## config.mk

```make
export PLATFORM = asap7
export DESIGN_NAME = count_capture_flat
export DESIGN_NICKNAME = d
export VERILOG_FILES = /design/src/rtl/count_capture_pkg.sv /design/src/rtl/count_capture_if.sv /design/src/rtl/count_capture_sync_fifo.sv /design/src/rtl/count_capture.sv /design/src/flat_wrapper.sv
export SDC_FILE = /design/constraint.sdc
export NUM_CORES = 1
export LEC_CHECK = 0
export ABC_AREA = 1
export CAP_MARGIN = 30
export CORE_MARGIN = 1
export CORE_UTILIZATION = 35
export CORNER = BC
export CTS_CLUSTER_SIZE = 8
export DETAILED_ROUTE_END_ITERATION = 10
export DONT_BUFFER_PORTS = 1
export HOLD_SLACK_MARGIN = 8.0
export PLACE_DENSITY = 0.56
export SYNTH_ARGS = -nofsm -noshare
export SYNTH_HDL_FRONTEND = slang
export SYNTH_HIERARCHICAL = 1
export SYNTH_MINIMUM_KEEP_SIZE = 0
export SYNTH_SLANG_ARGS = --single-unit
```

## constraint.sdc

```tcl
# times in ps, capacitances in fF
create_clock -name clk -period 225 [get_ports clk]
set_input_delay 33.75 -clock clk [delete_from_list [all_inputs] [get_ports clk]]
set_output_delay 33.75 -clock clk [all_outputs]
set_load 2 [all_outputs]
```

## src/rtl/count_capture_pkg.sv

```systemverilog
// count_capture_pkg: shared defaults and sizing helper for the count capture block
package count_capture_pkg;

    localparam int DefaultWidth = 8;
    localparam int DefaultDepth = 4;

    // Bits needed to hold an occupancy of 0..depth inclusive
    function automatic int level_w(input int depth);
        return $clog2(depth + 1);
    endfunction

endpackage

```

## src/rtl/count_capture_if.sv

```systemverilog
// count_capture_if: valid/ready output stream carrying captured count values
interface count_capture_if
    import count_capture_pkg::*;
#(
    parameter int Width = DefaultWidth
);

    logic             out_valid;
    logic             out_ready;
    logic [Width-1:0] out_data;

    modport master (output out_valid, output out_data, input out_ready);
    modport slave  (input out_valid, input out_data, output out_ready);

endinterface

```

## src/rtl/count_capture_sync_fifo.sv

```systemverilog
// sync_fifo: power-of-two circular buffer owning pointers, occupancy and storage
module sync_fifo
    import count_capture_pkg::*;
#(
    parameter int Width = DefaultWidth,
    parameter int Depth = DefaultDepth
) (
    input  logic                        clk,
    input  logic                        reset,
    input  logic                        push,
    input  logic                        pop,
    input  logic [Width-1:0]            wr_data,
    output logic [Width-1:0]            rd_data,
    output logic [level_w(Depth)-1:0]   level,
    output logic                        full,
    output logic                        empty
);

    localparam int LW = level_w(Depth);
    localparam int AW = $clog2(Depth);

    logic [Width-1:0] mem [Depth];
    logic [AW-1:0]    wr_ptr;
    logic [AW-1:0]    rd_ptr;
    logic             do_push;
    logic             do_pop;

    assign full    = level == LW'(Depth);
    assign empty   = level == '0;
    assign do_pop  = pop & ~empty;
    // A full buffer still accepts a write when the head leaves in the same cycle
    assign do_push = push & (~full | do_pop);
    assign rd_data = mem[rd_ptr];

    // Storage is not reset; stale entries stay hidden behind the occupancy count
    always_ff @(posedge clk) begin
        if (do_push) mem[wr_ptr] <= wr_data;
    end

    // Pointers wrap naturally since Depth is a power of two
    always_ff @(posedge clk) begin
        if (reset) begin
            wr_ptr <= '0;
            rd_ptr <= '0;
            level  <= '0;
        end else begin
            if (do_push) wr_ptr <= wr_ptr + AW'(1);
            if (do_pop) rd_ptr <= rd_ptr + AW'(1);
            level <= (do_push && !do_pop) ? level + LW'(1) :
                     (!do_push && do_pop) ? level - LW'(1) : level;
        end
    end

endmodule

```

## src/rtl/count_capture.sv

```systemverilog
// count_capture: snapshots count on each rising edge of event_in into a FIFO
module count_capture
    import count_capture_pkg::*;
#(
    parameter int Width = DefaultWidth,
    parameter int Depth = DefaultDepth
) (
    input  logic                        clk,
    input  logic                        reset,
    input  logic [Width-1:0]            count,
    input  logic                        event_in,
    count_capture_if.master             out_if,
    output logic [level_w(Depth)-1:0]   level,
    output logic                        overflow
);

    logic             prev_event;
    logic             capture;
    logic             pop;
    logic             full;
    logic             empty;
    logic [Width-1:0] rd_data;

    assign capture = event_in & ~prev_event;
    assign pop     = out_if.out_valid & out_if.out_ready;

    // Resetting to 1 keeps an event already high through reset from capturing
    always_ff @(posedge clk) begin
        if (reset) prev_event <= 1'b1;
        else prev_event <= event_in;
    end

    // Sticky: only a capture that finds no room and no departing head is lost
    always_ff @(posedge clk) begin
        if (reset) overflow <= 1'b0;
        else if (capture && full && !pop) overflow <= 1'b1;
    end

    sync_fifo #(.Width(Width), .Depth(Depth)) u_fifo (
        .clk     (clk),
        .reset   (reset),
        .push    (capture),
        .pop     (pop),
        .wr_data (count),
        .rd_data (rd_data),
        .level   (level),
        .full    (full),
        .empty   (empty)
    );

    assign out_if.out_valid = ~empty;
    assign out_if.out_data  = out_if.out_valid ? rd_data : '0;

endmodule

```

## src/flat_wrapper.sv

```systemverilog
// flat-port wrapper written by rule: the top's interface ports become plain ports
module count_capture_flat import count_capture_pkg::*;
#(
    parameter int Width = DefaultWidth,
    parameter int Depth = DefaultDepth
)
  (clk, reset, count, event_in, level, overflow, out_if_out_valid, out_if_out_data, out_if_out_ready);
  count_capture_if #(.Width(Width)) out_if_i ();
  input  logic clk;
  input  logic reset;
  input  logic [Width-1:0] count;
  input  logic event_in;
  output logic [level_w(Depth)-1:0] level;
  output logic overflow;
  output wire logic [$bits(out_if_i.out_valid)-1:0] out_if_out_valid;
  output wire logic [$bits(out_if_i.out_data)-1:0] out_if_out_data;
  input wire logic [$bits(out_if_i.out_ready)-1:0] out_if_out_ready;
  assign out_if_out_valid = out_if_i.out_valid;
  assign out_if_out_data = out_if_i.out_data;
  assign out_if_i.out_ready = out_if_out_ready;
  count_capture #(.Width(Width), .Depth(Depth)) u_core (.clk(clk), .reset(reset), .count(count), .event_in(event_in), .out_if(out_if_i), .level(level), .overflow(overflow));
endmodule
```

==> results of run 1 <==
[Yosys cell counts, drive strengths merged]
| library cell | n |
|---|---|
| NOR3 | 1 |
| AOI21 | 5 |
| OAI21 | 3 |
| AOI211 | 1 |
| OR2 | 1 |
| NAND2 | 14 |
| AND2 | 10 |
| NAND3 | 1 |
| INV | 20 |
| AO21 | 68 |
| AND3 | 5 |
| XOR2 | 1 |
| OA21 | 1 |
| BUF | 13 |
| DFFHQN | 43 |
| NOR2 | 44 |
| AND4 | 1 |
[per-stage QoR]
| step | util | cells | hold slack, ps | worst slack (ps) | total power [W] |
|---|---|---|---|---|---|
| after CTS | 0.3904 | 320 | 8.098 | 12.65 | 0.0007594 |
| after global routing | 0.3965 | 327 | 8.783 | 6.610 | 0.0007824 |
| final | 0.3965 | 327 | 10.07 | 14.81 | 0.0007574 |
| after floorplan | - | 232 | 28.48 | -2.139 | 0.0006096 |
| after global placement | 0.3731 | 300 | 29.30 | 19.10 | 0.0006274 |
| after detailed placement | 0.3731 | 300 | 29.26 | 15.94 | 0.0006287 |
[report_power, final]
group | internal (W) | total [W] | switching (W)
sequential | 0.000370 | 0.000406 | 0.0000362
combinational | 0.000120 | 0.000221 | 0.000101
clock | 0.0000384 | 0.000131 | 0.0000923
total | 0.000528 | 0.000757 | 0.000230
[per-layer routing]
layer / up-vias / GRT usage / wire length [um]
M1: 803 / - / -
M4: 16 / 0.02196 / 31
M5: 0 / 0.01475 / 10
M3: 58 / 0.1053 / 245
M6: 0 / 0 / 0
M2: 1021 / 0.1112 / 214
M7: - / 0 / 0
[sequential cells by signal (all words and copies together), names as in the netlist, named ones only]
name	count
u_core/overflow	1
u_core/u_fifo/mem	32
u_core/u_fifo/rd_ptr	2
u_core/u_fifo/level	3
u_core/prev_event	1
u_core/u_fifo/wr_ptr	2
[layout make-up]
type                       count  area, um^2  share of cell area
clock buffer                   6      0.4374             0.01302
clock inverter                 1     0.07290            0.002169
inverter                      20      0.9914             0.02950
multi-input combinational    156       14.80              0.4403
sequential                    43       12.55              0.3735
tap                           68       1.983             0.05900
timing repair buffer          33       2.770             0.08243
[what timing repair did]
item	4_1_cts	5_1_grt
resized for setup	1	0
endpoints found under the setup margin	6	0
endpoints found under the hold margin	43	19
hold buffers	13	7
[worst max-delay path, cell delays in order (launching register included)]
cell and delay (ps):
DFFHQNx1 44, BUFx3 27, AO21x1 19, AO21x1 17
NAND2x1 10, AND2x2 18
[logic make-up (layout without fill, tap and decap cells)]
group / Yosys count / count (layout) / share of synthesized area
xor+xnor: 1 / 1 / 0.005335
flops: 43 / 43 / 0.4171
compound gates: 78 / 78 / 0.2415
buf+inv: 33 / 60 / 0.1004
simple gates: 77 / 77 / 0.2357
[final timing paths]
check        slack (ps)                    start                      end  cells after the start
min                  10                 count[2]  u_core/u_fifo/mem[2][2]                      2
min reg2reg          50  u_core/u_fifo/mem[3][5]  u_core/u_fifo/mem[3][5]                      2
max                  15                flip-flop       out_if_out_data[4]                      5
max reg2reg          17   u_core/u_fifo/level[1]   u_core/u_fifo/level[2]                     11
==> flow_metrics.env, run 1 <==
export IMPL_wl_per_cell_um=1.532
export IMPL_cts_root_buf="BUFx2"
export IMPL_p_leak_nw=20.30
export IMPL_via_per_inst=5.804
export IMPL_drv_cap=0
export IMPL_relSlewSlack=0.8437
export IMPL_slew_viol_final=0
export IMPL_hold_class="in -> reg"
export IMPL_area_growth_pct=11.78
export IMPL_crit_path_start_kind="flip-flop"
export IMPL_post_route_drc_count=0
export IMPL_status="completed"
export IMPL_netlist_cell_type_count=24
export IMPL_tns_ps=0
export IMPL_period_needed_ps=210.2
export IMPL_mostFrequentLayoutCells="AO21x1, DFFHQNx1, NOR2x1"
export IMPL_criticalPathCategory="reg -> out"
export IMPL_detailed_place_area_um2=31.62
export IMPL_cts_sinks=43
export IMPL_final_common_cell="AO21x1"
export IMPL_portBuffers=0
export IMPL_rows=34
export IMPL_layout_nets=271
export IMPL_dieArea_um2=127.0
export IMPL_setup_viol=0
export IMPL_n_fill_cell=442
export IMPL_crit_path_end_kind="output pin"
export IMPL_grt_total_usage=0.05193
export IMPL_max_vdd_ir_drop_mv=4.637
export IMPL_start_util=0.3547
export IMPL_netlist_instances=232
export IMPL_routabilityCongestion=0.5310
export IMPL_synth_area_leaders="DFFHQNx1, AO21x1, NOR2x1"
export IMPL_syn_area_um2=30.06
export IMPL_die_h_um=11.27
export IMPL_antenna_cells=0
export IMPL_path_clk_slew_ps=28
export IMPL_ys_seq_area_frac=0.4171
export IMPL_synth_area_leader_cell="DFFHQNx1"
export IMPL_clock_fmax_mhz=4758
export IMPL_min_period_over_period=0.9342
export IMPL_boundaryPins=25
export IMPL_grt_max_degree=17
export IMPL_die_w_um=11.27
export IMPL_path_max_fanout=16
export IMPL_drtIter0Drc=16
export IMPL_htreeDepth=2
export IMPL_cts_buffers=5
export IMPL_synth_nets=244
export IMPL_dp_hpwl_um=352.3
export IMPL_coreArea_um2=84.77
export IMPL_hold_viol_final=0
export IMPL_drt_total_wl_um=501
export IMPL_gr_total_overflow=0
export IMPL_postSynthAreaPerCell_um2=0.1296
export IMPL_fin_area_um2=33.61
export IMPL_skew_ps=3.942
export IMPL_drt_pass1_iter_count=2
export IMPL_crit_required_ps=191
export IMPL_ys_ff_latch=43
export IMPL_clk_latency_ps=40
export IMPL_drive_gt1_frac=0.2896
export IMPL_worst_slew_pin_slew_ps=50.02
export IMPL_grt_pass1_wl_um=816
export IMPL_tritoncts="done"
export IMPL_cts_path_max_buffers=2
export IMPL_synth_warnings=34
export IMPL_cp_arrival_ps=176
export IMPL_grt_setup_unrepaired="false"
export IMPL_postRouteAntennaNets=0
export IMPL_powerDensity_nw_per_um2=22540
export IMPL_cts_setup_buffers=0
export IMPL_dr_total_vias=1898
export IMPL_grt_pass1_vias=1768
export IMPL_synth_top_cell_area_share=0.4171
(Power assumes the default switching activity.)
==> run 2, diff against run 1 <==
--- a/config.mk
+++ b/config.mk
@@ -10,6 +10,7 @@
 export CORE_MARGIN = 1
 export CORE_UTILIZATION = 35
 export CORNER = BC
+export CTS_BUF_LIST = BUFx4_ASAP7_75t_R
 export CTS_CLUSTER_SIZE = 8
 export DETAILED_ROUTE_END_ITERATION = 10
 export DONT_BUFFER_PORTS = 1
==> run 2 against run 1 <==
Critical path depth increased by 7. Global-route usage up 0.10 points. Core utilization increased by 0.98 points. Die area is the same.
==> flow_metrics.env, run 2 (synthesis results as in run 1) <==
export IMPL_max_vdd_ir_drop_mv=4.802
export IMPL_tns_ps=0
export IMPL_r2r_cells=12
export IMPL_crit_path_end_kind="flip-flop"
export IMPL_min_period_over_period=0.9443
export IMPL_routabilityCongestion=0.5310
export IMPL_post_route_drc_count=0
export IMPL_mostFrequentLayoutCells="AO21x1, DFFHQNx1, NOR2x1"
export IMPL_tritoncts="done"
export IMPL_period_needed_ps=212.5
export IMPL_clk_latency_ps=42
export IMPL_crit_path_start_kind="flip-flop"
export IMPL_antenna_cells=0
export IMPL_portBuffers=0
export IMPL_finalNonFillerCells=335
export IMPL_htreeDepth=2
export IMPL_fin_util=0.4063
export IMPL_grt_pass1_vias=1846
export IMPL_grt_setup_unrepaired="false"
export IMPL_critical_path_max_stage_delay_ps=48
export IMPL_worst_slack_ps=12.53
export IMPL_dieArea_um2=127.0
export IMPL_grt_busiest_layer="M2"
export IMPL_power_total_w=0.0007972
export IMPL_postRouteAntennaNets=0
export IMPL_via_per_inst=5.776
export IMPL_cts_path_max_buffers=2
export IMPL_start_util=0.3547
export IMPL_post_place_ws_ps=15.94
export IMPL_dr_total_vias=1935
export IMPL_worst_slew_pin_slew_ps=50.13
export IMPL_grt_total_usage=0.05296
export IMPL_wl_per_cell_um=1.519
export IMPL_largest_register_ffs=32
export IMPL_final_common_cell="AO21x1"
export IMPL_powerDensity_nw_per_um2=23150
export IMPL_setup_viol=0
export IMPL_clock_fmax_mhz=4707
export IMPL_coreArea_um2=84.77
export IMPL_criticalPathCategory="reg -> reg"
export IMPL_drtIter0Drc=9
export IMPL_cts_root_buf="BUFx4"
export IMPL_largest_registers="u_core/u_fifo/mem (32), u_core/u_fifo/level (3)"
export IMPL_path_max_fanout=16
export IMPL_reg2reg_slack_ps=13
export IMPL_boundaryPins=25
export IMPL_layout_nets=279
export IMPL_status="completed"
export IMPL_slew_viol_final=0
export IMPL_worstReg2RegEnd="u_core/u_fifo/mem[3][7]"
export IMPL_cts_buffers=5
export IMPL_use_m4=0.02099
export IMPL_dp_hpwl_um=352.3
export IMPL_grt_pass1_wl_um=836
export IMPL_area_growth_pct=14.55
export IMPL_gr_total_overflow=0
export IMPL_skew_ps=2.547
export IMPL_grt_max_degree=17
export IMPL_hold_viol_final=0
export IMPL_r2r_start="u_core/u_fifo/level[1]"
export IMPL_hp_start="count[2]"
export IMPL_relSlewSlack=0.8433
export IMPL_path_clk_slew_ps=18
export IMPL_p_leak_nw=21.18
export IMPL_use_m3=0.1090
export IMPL_die_w_um=11.27
export IMPL_crit_slowest_cell="DFFHQNx2"
export IMPL_drv_cap=0
export IMPL_crit_required_ps=266
export IMPL_drt_total_wl_um=509
export IMPL_drt_pass1_iter_count=2
export IMPL_crit_chain="NAND2x2, NOR2x2, INVx5, NAND2x2, INVx2, INVx2, AOI21x1, AND3x1, BUFx6f, NOR2x1, AO21x1, BUFx2"
export IMPL_rows=34
export IMPL_die_h_um=11.27
export IMPL_cp_arrival_ps=254
export IMPL_largest_register="u_core/u_fifo/mem"
export IMPL_hold_class="in -> reg"
export IMPL_drive_gt1_frac=0.3109
export IMPL_hold_depth=2
export IMPL_place_inst=300
export IMPL_holdPathEnd="u_core/u_fifo/mem[2][2]"
export IMPL_cts_sinks=43
export IMPL_use_m2=0.1124
## run 2: changes by cell type in the layout (fill, tap and decap cells not counted)
cell    delta
BUFx6f     +1
BUFx2      +1
BUFx4      +6
## run 2: cell type report
| type | count | area, um^2 |
|---|---|---|
| multi-input combinational | 156 | 14.80 |
| timing repair buffer | 41 | 3.426 |
| clock inverter | 1 | 0.07290 |
| fill | 446 | 50.33 |
| inverter | 20 | 0.9914 |
| clock buffer | 6 | 0.6124 |
| tap | 68 | 1.983 |
| sequential | 43 | 12.55 |
## run 2: routing by layer
metal,wire length (um),share of wire
M7,0,0
M2,209,0.41
M6,0,0
M3,253,0.50
M4,34,0.067
M5,11,0.022
## run 2: worst max-delay path: cells and delay by family, from the launching register on
kind / cells / cell delay (ps)
AO/OA/AOI/OAI: 2 / 34
flip-flops: 1 / 48
AND/OR/NAND/NOR: 5 / 68
buffers and inverters: 5 / 56
## run 2: how the worst max path moves through the flow
stage / start / to / slack (ps) / cells past startpoint
finish: u_core/u_fifo/level[1] / u_core/u_fifo/mem[3][7] / 13 / 12
global route: u_core/u_fifo/level[1] / u_core/u_fifo/mem[1][1] / 4 / 12
CTS: u_core/u_fifo/level[1] / u_core/u_fifo/mem[1][1] / 8 / 12
detailed placement: u_core/u_fifo/level[1] / u_core/u_fifo/level[2] / 16 / 11
global placement: u_core/u_fifo/level[1] / u_core/u_fifo/level[2] / 19 / 11
floorplan: u_core/u_fifo/level[1] / u_core/u_fifo/mem[2][6] / -2 / 12
## run 2: per-stage QoR
| step | hold slack, ps | area [um^2] |
|---|---|---|
| after floorplan | 28.48 | 30.40 |
| after global placement | 29.30 | 31.62 |
| after detailed placement | 29.26 | 31.62 |
| after CTS | 8.619 | 34.29 |
| after global routing | 8.194 | 34.44 |
| final | 8.471 | 34.44 |
## run 2: timing repair
action / CTS / global route
hold endpoints to repair: 43 / 0
pin swaps: 0 / 1
hold buffers: 27 / 0
endpoints found under the setup margin: 4 / 1
setup buffers: 0 / 1
resized for setup: 1 / 0
## run 2: power by group
| group | switching, W | internal (W) |
|---|---|---|
| Clock | 0.0000928 | 0.0000664 |
| Sequential | 0.0000362 | 0.000370 |
| Combinational | 0.000104 | 0.000127 |
| Total | 0.000233 | 0.000564 |
==> run 3, diff against run 2 <==
--- a/config.mk
+++ b/config.mk
@@ -8,14 +8,14 @@
 export ABC_AREA = 1
 export CAP_MARGIN = 30
 export CORE_MARGIN = 1
-export CORE_UTILIZATION = 35
+export CORE_UTILIZATION = 40
 export CORNER = BC
 export CTS_BUF_LIST = BUFx4_ASAP7_75t_R
 export CTS_CLUSTER_SIZE = 8
 export DETAILED_ROUTE_END_ITERATION = 10
 export DONT_BUFFER_PORTS = 1
 export HOLD_SLACK_MARGIN = 8.0
-export PLACE_DENSITY = 0.56
+export PLACE_DENSITY = 0.62
 export SYNTH_ARGS = -nofsm -noshare
 export SYNTH_HDL_FRONTEND = slang
 export SYNTH_HIERARCHICAL = 1
==> run 3 against run 2 <==
Critical path depth unchanged. Clock power up 4%. Routed wire length fell by 4.1%. Power is 0.59% higher. Core utilization grew 7.1 points. Setup slack gained 0.92 ps. Global-route usage grew 0.35 points. Cell count shrank 0.90%. Worst hold slack gained 3.8 ps. Clock skew rose by 0.095 ps. Highest routed layer unchanged.
==> flow_metrics.env, run 3 (synthesis results as in run 1) <==
export IMPL_status="completed"
export IMPL_dp_hpwl_um=328.9
export IMPL_cp_startpoint="u_core/u_fifo/level[1]"
export IMPL_die_w_um=10.67
export IMPL_tns_ps=0
export IMPL_critPathCapture="u_core/u_fifo/mem[1][1]"
export IMPL_crit_path_start_kind="flip-flop"
export IMPL_area_growth_pct=14.69
export IMPL_clk_latency_ps=42
export IMPL_cts_sinks=43
export IMPL_htreeDepth=2
export IMPL_r2r_cells=12
export IMPL_grt_setup_unrepaired="false"
export IMPL_via_per_inst=5.636
export IMPL_grt_busiest_layer="M2"
export IMPL_antenna_cells=0
export IMPL_cts_root_buf="BUFx4"
export IMPL_mostFrequentLayoutCells="AO21x1, DFFHQNx1, NOR2x1"
export IMPL_cp_arrival_ps=252
export IMPL_fin_util=0.4768
export IMPL_power_switching_w=0.0002364
export IMPL_largest_register_ffs=32
export IMPL_clock_fmax_mhz=4727
export IMPL_relSlewSlack=0.8577
export IMPL_die_h_um=10.67
export IMPL_clkPwrFrac=0.208
export IMPL_use_m2=0.1178
export IMPL_crit_cells=12
export IMPL_largest_registers="u_core/u_fifo/mem (32), u_core/u_fifo/level (3)"
export IMPL_boundaryPins=25
export IMPL_layout_nets=281
export IMPL_crit_chain="NAND2x2, NOR2x2, INVx5, NAND2x2, INVx2, INVx2, AOI21x1, AND3x1, BUFx3, NOR2x1, AO21x1, BUFx2"
export IMPL_start_util=0.4157
export IMPL_cts_buffers=5
export IMPL_whs_ps=12.29
export IMPL_drv_cap=0
export IMPL_drt_pass1_iter_count=2
export IMPL_rows=31
export IMPL_use_m4=0.02200
export IMPL_power_total_w=0.0008019
export IMPL_postRouteAntennaNets=0
export IMPL_wl_per_cell_um=1.470
export IMPL_final_common_cell="AO21x1"
export IMPL_slew_viol_final=0
export IMPL_hold_class="in -> reg"
export IMPL_skew_ps=2.642
export IMPL_hold_viol_final=0
export IMPL_max_vdd_ir_drop_mv=4.758
export IMPL_reg2reg_slack_ps=13
export IMPL_dieArea_um2=113.8
export IMPL_period_needed_ps=211.5
export IMPL_grt_pass1_vias=1892
export IMPL_cp_top_family="simple AND/OR/NAND/NOR gates"
export IMPL_drtIter0Drc=16
export IMPL_path_clk_slew_ps=19
export IMPL_routabilityCongestion=0.5172
export IMPL_criticalPathCategory="reg -> reg"
export IMPL_comb_power_share=0.287
export IMPL_p_leak_nw=21.40
export IMPL_worst_slew_pin_slew_ps=45.54
export IMPL_crit_path_end_kind="flip-flop"
export IMPL_gr_total_overflow=0
export IMPL_min_period_over_period=0.9402
export IMPL_pwr_share_seq=0.506
export IMPL_crit_buf_inv=5
export IMPL_cts_path_max_buffers=2
export IMPL_grt_pass1_wl_um=807
export IMPL_path_max_fanout=9
export IMPL_critical_path_max_stage_delay_ps=48
export IMPL_setup_viol=0
export IMPL_portBuffers=0
export IMPL_largest_register="u_core/u_fifo/mem"
export IMPL_drt_total_wl_um=488
export IMPL_grt_total_usage=0.05641
export IMPL_worstReg2RegEnd="u_core/u_fifo/mem[1][1]"
export IMPL_p_int_w=0.0005655
export IMPL_r2r_start="u_core/u_fifo/level[1]"
export IMPL_coreArea_um2=72.32
export IMPL_crit_slowest_cell="DFFHQNx2"
export IMPL_powerDensity_nw_per_um2=23260
export IMPL_use_m3=0.1166
export IMPL_drive_gt1_frac=0.3185
export IMPL_tritoncts="done"
export IMPL_post_route_drc_count=0
export IMPL_grt_max_degree=17
export IMPL_p_sw_frac=0.2948
export IMPL_crit_required_ps=266
export IMPL_n_fill_cell=396
export IMPL_dr_total_vias=1871
## run 3: routing by layer
metal  wire length, um  up-vias
M1                   -      824
M2                 202      976
M6                   0        0
M7                   0        -
M4                  28       21
M5                  16        0
M3                 240       50
## run 3: layout make-up
type / instances / area (um^2) / share of cell area
Clock buffer: 6 / 0.6124 / 0.01776
Clock inverter: 2 / 0.1458 / 0.004228
Inverter: 20 / 0.9914 / 0.02875
Multi-Input combinational cell: 156 / 14.80 / 0.4292
Sequential cell: 43 / 12.55 / 0.3641
Tap cell: 62 / 1.808 / 0.05243
Timing Repair Buffer: 43 / 3.572 / 0.1036
## run 3: what timing repair did
item | CTS | global route
hold buffers | 28 | 1
setup buffers | 0 | 2
pin swaps | 0 | 1
gates resized for setup | 1 | 0
endpoints found under the setup margin | 4 | 1
hold endpoints to repair | 43 | 1
## run 3: power by group through the flow
stage | sequential [W] | combinational, W | clock (W)
after floorplan | 0.000415 | 0.000194 | 0
after global placement | 0.000417 | 0.000209 | 0
after detailed placement | 0.000417 | 0.000210 | 0
after CTS | 0.000406 | 0.000230 | 0.000169
after global routing | 0.000409 | 0.000242 | 0.000177
final | 0.000406 | 0.000230 | 0.000166
## run 3: worst min-delay path by stage
stage,startpoint,end,slack (ps),cells past startpoint
3_5_place_dp,reset,u_core/overflow,29,1
2_1_floorplan,reset,u_core/overflow,28,1
6_report,out_if_out_ready,u_core/overflow,12,4
3_3_place_gp,reset,u_core/overflow,29,1
5_1_grt,out_if_out_ready,u_core/overflow,12,4
4_1_cts,count[4],u_core/u_fifo/mem[0][4],8,2
## run 3: through the flow
stage | setup slack (ps) | area, um^2 | cells
after floorplan | -2.139 | 30.40 | 232
after global placement | 19.55 | 31.36 | 293
after detailed placement | 16.69 | 31.36 | 293
after CTS | 9.166 | 34.18 | 329
after global routing | 4.293 | 34.48 | 332
final | 13.45 | 34.48 | 332
## run 3: worst register-to-register path, delay by kind of cell (launching register included)
kind / cells / stage delay, ps
buffers and inverters: 5 / 57
and+or+nand+nor: 5 / 71
AOI/OAI and AO/OA: 2 / 34
DFF: 1 / 48
